[config.mk]
export PLATFORM = asap7
export DESIGN_NAME = instruction_fetch
export DESIGN_NICKNAME = d
export VERILOG_FILES = /design/src/rtl/instruction_fetch.sv
export SDC_FILE = /design/constraint.sdc
export NUM_CORES = 1
export LEC_CHECK = 0
export BUFFER_PORTS_ARGS = -buffer_cell BUFx2_ASAP7_75t_R
export CAP_MARGIN = 10
export CORE_UTILIZATION = 40
export CORNER = BC
export DETAILED_ROUTE_END_ITERATION = 10
export GPL_ROUTABILITY_DRIVEN = 0
export PLACE_DENSITY = 0.69
export SLEW_MARGIN = 10
export SYNTH_ARGS = -nofsm -noshare
export SYNTH_HDL_FRONTEND = slang
export SYNTH_SLANG_ARGS = --single-unit
[constraint.sdc]
# times in ps, capacitances in fF
create_clock -name clk -period 430 [get_ports clk]
set_input_delay 64.5 -clock clk [delete_from_list [all_inputs] [get_ports clk]]
set_output_delay 64.5 -clock clk [all_outputs]
set_load 2 [all_outputs]
[src/rtl/instruction_fetch.sv]
// rtl/instruction_fetch.sv - PC owner and 2-entry fetch queue between instruction memory and decode
// Optional IF_WRAP_EN: PC wraps to 0 at end of memory instead of entering HALT.
module instruction_fetch #(
    parameter int DEPTH = 32,
    parameter int AW    = $clog2(DEPTH)
) (
    input  logic        clk,
    input  logic        rst,
    output logic [31:0] imem_addr,
    input  logic [31:0] imem_data,
    input  logic        branch_valid,
    input  logic [31:0] branch_target,
    output logic        out_valid,
    input  logic        out_ready,
    output logic [31:0] out_instr,
    output logic [31:0] out_pc,
    output logic        halted
);

    typedef enum logic {RUN, HALT} state_t;

    state_t        state, state_next;
    logic [AW-1:0] pc, pc_next;
    logic [1:0]    count;
    logic [31:0]   q_instr [2];
    logic [AW-1:0] q_pc    [2];
    logic          pop, fetch, wr_idx;
    logic          branch_unused;

    assign branch_unused = ^branch_target[31:AW];

    always_comb begin
        state_next = state;
        pc_next    = pc;
        pop        = (count != 2'd0) & out_ready;
        fetch      = (state == RUN) & ~branch_valid & ((count < 2'd2) | pop);
        // After a pop from a one-deep queue the new word lands in the head slot
        wr_idx     = pop ? 1'b0 : count[0];
        if (branch_valid) begin
            state_next = RUN;
            pc_next    = branch_target[AW-1:0];
        end else if (fetch) begin
            if (pc == AW'(DEPTH - 1)) begin
`ifdef IF_WRAP_EN
                pc_next = '0;
`else
                state_next = HALT;
`endif
            end else begin
                pc_next = pc + 1'b1;
            end
        end
    end

    always_ff @(posedge clk) begin
        if (!rst) begin
            state      <= RUN;
            pc         <= '0;
            count      <= 2'd0;
            q_instr[0] <= '0;
            q_instr[1] <= '0;
            q_pc[0]    <= '0;
            q_pc[1]    <= '0;
        end else begin
            state <= state_next;
            pc    <= pc_next;
            if (branch_valid) begin
                count <= 2'd0;
            end else begin
                if (pop && count == 2'd2) begin
                    q_instr[0] <= q_instr[1];
                    q_pc[0]    <= q_pc[1];
                    if (fetch) begin
                        q_instr[1] <= imem_data;
                        q_pc[1]    <= pc;
                    end
                end else if (fetch) begin
                    q_instr[wr_idx] <= imem_data;
                    q_pc[wr_idx]    <= pc;
                end
                count <= count + {1'b0, fetch} - {1'b0, pop};
            end
        end
    end

    assign imem_addr = {{(32-AW){1'b0}}, pc};
    assign out_valid = (count != 2'd0);
    assign out_instr = q_instr[0];
    assign out_pc    = {{(32-AW){1'b0}}, q_pc[0]};
`ifdef IF_WRAP_EN
    assign halted    = 1'b0;
`else
    assign halted    = (state == HALT);
`endif

endmodule

Word-level counts from Yosys, hierarchy flattened
Memories as Yosys holds them, arrays and structs flattened.
Cells that the tools add are included.
{ "classes": {"n_addsub": 3, "multipliers": 0, "div": 0, "order_cmp": 1, "eq_ne": 3, "shifts": 0, "mux": 28, "bitwise_logic": 11, "n_reduce_logical": 8} }
{ "ops": {"columns": ["op", "count"], "rows": [
  ["32-bit two-way mux", 3],
  ["32-bit OR reduction", 1],
  ["5-bit two-way mux", 6],
  ["1-bit two-way mux", 19],
  ["5-bit by 1-bit adder with 5-bit output (second input constant)", 1],
  ["5-bit equality test (second input constant)", 1],
  ["1-bit bitwise OR", 5],
  ["5-bit OR reduction", 1],
  ["2-bit AND reduction", 2],
  ["2-bit nonzero test", 2],
  ["1-bit AND", 3],
  ["1-bit inverter", 3],
  ["2-bit by 1-bit adder with 2-bit output", 1],
  ["2-bit equality test (second input constant)", 1],
  ["2-bit < comparator (second input constant)", 1],
  ["2-bit inequality test (second input constant)", 1],
  ["2-bit OR reduction", 1],
  ["2-bit by 1-bit subtractor with 2-bit output", 1],
  ["1-bit logical AND", 1]
]} }
{ "totals": {"register_bits": 8, "latchBits": 0, "mem_bits_rw": 74, "romBits": 0, "input_bits": 68, "output_inout_bits": 98, "wordCells": 59, "memories": 2} }
{ "memory_table": {"columns": ["name", "depth", "width", "read_ports", "rd_ports_with_merged_regs", "write_ports", "line_no", "rtl"], "rows": [
  ["q_instr", 2, 32, 2, 0, 2, "25", "logic [31:0] q_instr [2];"],
  ["q_pc", 2, 5, 2, 0, 2, "26", "logic [AW-1:0] q_pc [2];"]
]} }

Depth between registers and ports, before layout
Gate-level depths: netlist of the first run.
{ "depth": {"word_depth": 11, "ltp_mapped": 8, "mapped_depth_nobuf": 4} }

Worst setup path before layout of the first run
Ideal clock, no wire load.
{ "synth_timing": {"path_kind": "input to register", "start": "input branch_valid", "end": "memory q_instr[0][0]", "setup_ps": 10.0, "arrival_time_ps": 216.4, "required_ps": 420.0, "setup_slack_ps": 203.6, "stages": 7, "path_buffers": 3, "cell_sequence": "BUFx6f -> INVx3 -> BUFx6f -> AND5x1 -> AOI211x1 -> BUFx6f -> AO222x2"} }
{ "synth_lines": {"columns": ["item", "line_no", "rtl"], "rows": [
  ["start, declared", "11", "input logic branch_valid,"],
  ["end, declared", "25", null]
]} }

==> results by group, run 1 <==
Pwr
  – Sw frac: about 25%
  – Share of power burned in registers: a little under three fifths
  – Int Power: approximately 410 uW
  – Leak: 30.4 nW
  – Clock Power Share: 29.7%
  – Pwr Total: ~550 uW
  – Cell Pwr Density: between 9000 and 10000 mW/mm^2
  – Psw: between 100 and 150 uW
  – Combinational Power Share: 14.1%
  – Max IR drop VDD: approximately 3.3 mV

Timing
  – Tcrit/Tclk final: approximately 66%
  – Max-slew violation count: 0
  – RSZ-0062 raised after global routing: no
  – F_max: between 3 and 4 GHz
  – Tmin final: ~280 ps
  – Setup tns final: 0 ps
  – Final setup viols: 0
  – Worst Skew: ~2.9 ps
  – Relative slew slack: between 30% and 40%
  – Least-Margin Pin Slew: about 200 ps
  – Final count of hold timing violations: 0

Die
  – DIE AREA: 175 um^2
  – I/O pins: ~170
  – Die Width: ~13 um
  – Core ar.: roughly 120 um^2
  – FP Rows: 41
  – Starting Density: roughly two fifths
  – Die height: 13.2 um

Drt
  – Vias per inst: about 6.6
  – # DRC: 0
  – Final WL: 978 um
  – Final antenna-violating net count: 0
  – Wire per inst: ~1.9 um
  – DR pass1 iterations: 4
  – Drt initial violations: 45
  – Detailed-route via count: about 3500

Synthesis
  – Yosys top cell area share: 47.3%
  – Synth area leaders: DFFHQNx1 (47%), AO222x2 (13%), BUFx2 (10%)
  – Register area share after synthesis: between 40% and 50%
  – Post-synth top area cell: DFFHQNx1
  – Ys flop type: DFFHQNx1
  – Most frequent cell after synthesis: INVx1
  – Mean area per synthesized cell: 0.137 um^2
  – Top cells by count, synth: INVx1 (83), DFFHQNx1 (82), BUFx2 (72)
  – Post-synth cell types: 29
  – Yosys warns: 1
  – Post-synth ARST share: 0%
  – Mapped Area: 50.5 um^2
  – Yosys reg bits: 82
  – Mapped Cells: between 300 and 400

Critical path
  – WP data arrival: about 330 ps
  – Worst reg2reg path depth: 5
  – Crit end category: flip-flop
  – Worst R2R Setup Slack: roughly 150 ps
  – Worst Path Max Fanout: 19
  – Crit Path Category: flip-flop to flip-flop
  – CP required: between 400 and 500 ps
  – CP startpoint kind: flip-flop

Clocking
  – CTS sink cnt: 82
  – Hold-fix buffers, CTS: 0
  – CTS buffer count: 9
  – Setup Fix Bufs, Post-CTS: 0
  – Root buf cell: BUFx4
  – H-tree levels: 3
  – Clk Latency, worst-skew pair: roughly 46 ps
  – Clk buf depth: 2
  – CTS tree: done
  – Clock transition at path regs: 17 ps
  – Cells resized by post-CTS repair: 0

Outcome
  – Outcome: complete, no violations

Final layout
  – Share of cells above drive strength 1: between 30 and 40%
  – Fin util: a little under half
  – Nets: around 510
  – Number of fill cells: 640
  – Layout area overhead: 12.2%
  – Ant diodes: 0
  – Non-Filler Instances: roughly 520

Min path
  – HP Class: primary input to flip-flop
  – Worst hold path depth: 2

GRT
  – Vias in the first global route: 3367
  – GRT M3 Usage: between 10% and 20%
  – GR Layer Usage M4: roughly 3.6%
  – Tot GR Track Use: 6.78%
  – GR Layer Usage M2: 14.1%
  – GR Overflow Total: 0
  – Global route hottest layer: M2
  – Largest net degree at the start of global routing: 38
  – First-pass GRT wire length: 1530 um

Job
  – Max_cap viols: 0

Placed design
  – Inst Count DP: a little over 500
  – Port Buffers: 84
  – Post-DP HPWL: roughly 660 um
==> metrics by stage <==
stage,setup slack (ps),cell area [um^2],hold slack (ps)
finish,147,56.7,29.1
floorplan,204,52.9,44.1
detailed placement,122,55.3,44.9
global route,139,56.7,25.6
CTS,153,56.7,28.0
global placement,124,55.3,45.0
==> logic make-up after synthesis <==
group,count (synthesis),share of synthesized area [%]
buf+inv,163,19.6
flops,82,47.3
simple gates,27,5.54
compound gates,95,27.5
other cells,1,0.0865
==> critical path, stage by stage, from the launching register on <==
cell      delay [ps]
DFFHQNx1          58
OR2x6             26
AND3x4            25
AOI211x1          72
BUFx3             47
AO222x2           38
==> power groups by stage <==
stage	clock [mW]	combinational [mW]	sequential, mW
CTS	0.167	0.0775	0.310
global route	0.175	0.0818	0.310
floorplan	0	0.0681	0.318
finish	0.164	0.0776	0.310
global placement	0	0.0769	0.320
detailed placement	0	0.0772	0.320
==> sequential cells by signal, summed over array words and instances, names as in the netlist <==
| name | cells |
|---|---|
| halted | 1 |
| count | 2 |
| q_instr | 64 |
| pc | 5 |
| q_pc | 10 |
==> routing by layer <==
layer  up-vias  wire length (um)
M1        1302                 -
M2        1789               376
M3         268               422
M4          96               108
M5           0                70
M6           0                 0
M7           -                 0
==> final timing paths <==
path | startpoint | to
setup / recovery | count[1]$_SDFF_PP0_ | q_instr[0][2]$_DFFE_PP_
hold / removal | imem_data[24] | q_instr[1][24]$_DFFE_PP_
setup reg to reg | count[1]$_SDFF_PP0_ | q_instr[0][2]$_DFFE_PP_
hold reg to reg | q_instr[1][25]$_DFFE_PP_ | q_instr[1][25]$_DFFE_PP_
==> cells in the final DEF (no fill, tap or decap), types with 2 or more instances in the layout <==
cell,count
BUFx2,87
INVx1,83
DFFHQNx1,82
TIELOx1,54
AO22x1,38
AO222x2,37
BUFx4,9
OA21x2,8
NAND2x1,5
AND3x1,5
NOR2x1,4
AND2x2,4
OA211x2,3
AO21x1,2
OR5x1,2
AO32x1,2
AOI211x1,2
BUFx3,2
==> cell type report <==
cell class / instances / area [um^2] / area share, %
Tap cell: 82 / 2.39 / 4.22
Sequential cell: 82 / 23.9 / 42.2
Multi-Input combinational cell: 122 / 16.7 / 29.4
Inverter: 84 / 3.70 / 6.53
Tie cell: 54 / 2.36 / 4.16
Clock buffer: 13 / 1.37 / 2.42
Timing Repair Buffer: 86 / 6.30 / 11.1
No activity file was read; power rests on OpenSTA's default activity.
==> run 2, diff against run 1 <==
- ABC_AREA: default -> 1
- PLACE_DENSITY: 0.69 -> 0.65
- clock period: 430 -> 280 ps (I/O delays scaled with it)
==> run 2 against run 1 <==
Compared with the run above: synthesized area increased by 38%; combinational power increased by 140%; routed wire length up 34%; synthesized cell count rose by 55%; first-iteration DRC count is 80% higher; global-route usage increased by 0.41 points; clock skew up 0.37 ps; critical path type unchanged.
==> results by group, run 2 <==
Synthesis
  – Mapped Cells: roughly 570
  – Post-synth cell types: 25
  – Yosys warns: 1
  – Post-synth ARST share: 0%
  – Register area share after synthesis: 34.4%
  – Yosys reg bits: 82
  – Synth area leaders: DFFHQNx1 (34%), NAND2x1 (14%), NAND3x1 (9.2%)
  – Top cells by count, synth: NAND2x1 (113), INVx1 (85), DFFHQNx1 (82)
  – Mean area per synthesized cell: roughly 0.12 um^2
  – Yosys top cell area share: between 30% and 40%
  – Mapped Area: between 60 and 70 um^2
  – Ys flop type: DFFHQNx1
  – Most frequent cell after synthesis: NAND2x1
  – Post-synth top area cell: DFFHQNx1

Pwr
  – Leak: 45.6 nW
  – Cell Pwr Density: 12100 mW/mm^2
  – Max IR drop VDD: about 2.6 mV

Timing
  – Setup tns final: 0 ps
  – F_max: roughly 4.7 GHz
  – Final setup margin: 67.5 ps
  – Tcrit/Tclk final: 75.9%
  – RSZ-0062 raised after global routing: no
  – Worst Skew: approximately 3.2 ps
  – Final setup viols: 0
  – Max-slew violation count: 0
  – Final count of hold timing violations: 0
  – Min Hold Slack: about 6.2 ps
  – Relative slew slack: 65.6%
  – Tmin final: 212 ps
  – Least-Margin Pin Slew: about 110 ps

Die
  – Die height: 15.2 um
  – Core ar.: 170 um^2
  – Starting Density: between 40% and 50%
  – DIE AREA: about 230 um^2
  – Die Width: roughly 15 um
  – I/O pins: around 170
  – FP Rows: 48

Final layout
  – Non-Filler Instances: 748
  – Multi-input logic area: ~34 um^2
  – Ant diodes: 0
  – Most common cell after layout, fill and taps aside: NAND2x1
  – Number of fill cells: ~940
  – Nets: 716
  – Largest regs: q_instr (64), q_pc (10), pc (5)
  – Largest Register: q_instr
  – Commonest non-fill, non-tap cells in the layout: NAND2x1 (112), BUFx2 (86), INVx1 (85)
  – Seq. cell area: around 24 um^2
  – Design area: ~76 um^2
  – Share of cells above drive strength 1: about a fifth
  – Largest register FFs: 64
  – Layout area overhead: 9.08%

Placed design
  – Place WS: 58.7 ps
  – Post-DP HPWL: ~940 um
  – Inst Count DP: about 730
  – Cell Area, Placed: approximately 74 um^2
  – Port Buffers: 84

Drt
  – # DRC: 0
  – Final antenna-violating net count: 0
  – Drt initial violations: 81
  – Vias per inst: between 6 and 7
  – Final WL: between 1000 and 1500 um
  – Wire per inst: ~1.8 um
  – Detailed-route via count: between 4000 and 5000
  – DR pass1 iterations: 4

Critical path
  – Slowest-stage cell, CP: BUFx3
  – Largest stage delay, worst path: approximately 43 ps
  – Cell Chain, Critical Path: INVx1 -> NAND2x1 -> NAND2x2 -> INVx3 -> AOI21x1 -> BUFx3 -> NAND2x1 -> OAI21x1
  – Crit Path Category: flip-flop to flip-flop
  – CP startpoint kind: flip-flop
  – Crit end category: flip-flop
  – WP data arrival: between 200 and 250 ps
  – Worst Path Max Fanout: 27
  – Worst R2R Setup Slack: about 68 ps
  – Most used cell, CP: NAND2x1
  – CP required: approximately 320 ps

Clocking
  – Clock transition at path regs: 18 ps
  – Setup Fix Bufs, Post-CTS: 0
  – CTS buffer count: 9
  – CTS tree: done
  – Clk Latency, worst-skew pair: between 40 and 50 ps
  – H-tree levels: 3
  – Clk buf depth: 2
  – Hold-fix buffers, CTS: 0
  – Cells resized by post-CTS repair: 0
  – CTS sink cnt: 82
  – Root buf cell: BUFx4

GRT
  – Vias in the first global route: roughly 4500
  – Tot GR Track Use: about 7.2%
  – First-pass GRT wire length: 2100 um
  – GR Overflow Total: 0
  – Largest net degree at the start of global routing: 40

Min path
  – HP Class: primary input to flip-flop

Job
  – Max_cap viols: 0

Outcome
  – Outcome: complete, no violations
-- run 2: cells by family (layout without fill, tap and decap cells) --
logic type      after synthesis  in the layout  synth area share (%)
compound gates              102            102                  16.9
xor+xnor                      3              3                 0.692
buf+inv                     174            201                  16.8
flops                        82             82                  34.4
other cells                   1             54                0.0629
simple gates                210            210                  31.1
-- run 2: layout make-up --
type	instances	share of cell area, %
Multi-Input combinational cell	315	44.8
Sequential cell	82	31.5
Timing Repair Buffer	96	9.61
Inverter	90	5.38
Tap cell	96	3.69
Tie cell	54	3.11
Clock buffer	13	1.71
Clock inverter	2	0.192
-- run 2: routing by layer --
metal	vias up	wire [um]	track usage, %
M7	-	0	0
M5	0	97	3.73
M3	231	592	13.5
M2	2374	502	15.2
M1	1824	-	-
M6	0	0	0
M4	90	122	2.83
-- run 2: per-stage QoR --
stage          total power, mW  util (%)
6_report                 0.921      44.6
4_1_cts                  0.926      44.6
3_5_place_dp             0.679      43.7
2_1_floorplan            0.655         -
5_1_grt                  0.948      44.6
3_3_place_gp             0.678      43.7
-- run 2: worst max-delay path, delay by kind of cell, from the launching register on --
kind,cells,cell delay (ps)
AOI/OAI and AO/OA,2,27
DFF,1,41
and+or+nand+nor,3,45
buffers and inverters,3,74
-- run 2: where the power goes --
| group | switching [mW] | internal, mW | leakage, nW |
|---|---|---|---|
| clock network | 0.152 | 0.107 | 1.04 |
| logic | 0.126 | 0.0617 | 31.2 |
| registers | 0.00752 | 0.467 | 13.4 |
| total | 0.286 | 0.635 | 45.6 |
-- run 2: final timing paths --
check	to	depth (start not counted)	from
worst max register to register	q_instr[1][27]$_DFFE_PP_	8	count[1]$_SDFF_PP0_
worst max-delay path	q_instr[1][27]$_DFFE_PP_	8	count[1]$_SDFF_PP0_
worst min-delay path	q_instr[1][28]$_DFFE_PP_	3	imem_data[28]
worst min register to register	pc[2]$_SDFFE_PN0P_	1	pc[2]$_SDFFE_PN0P_
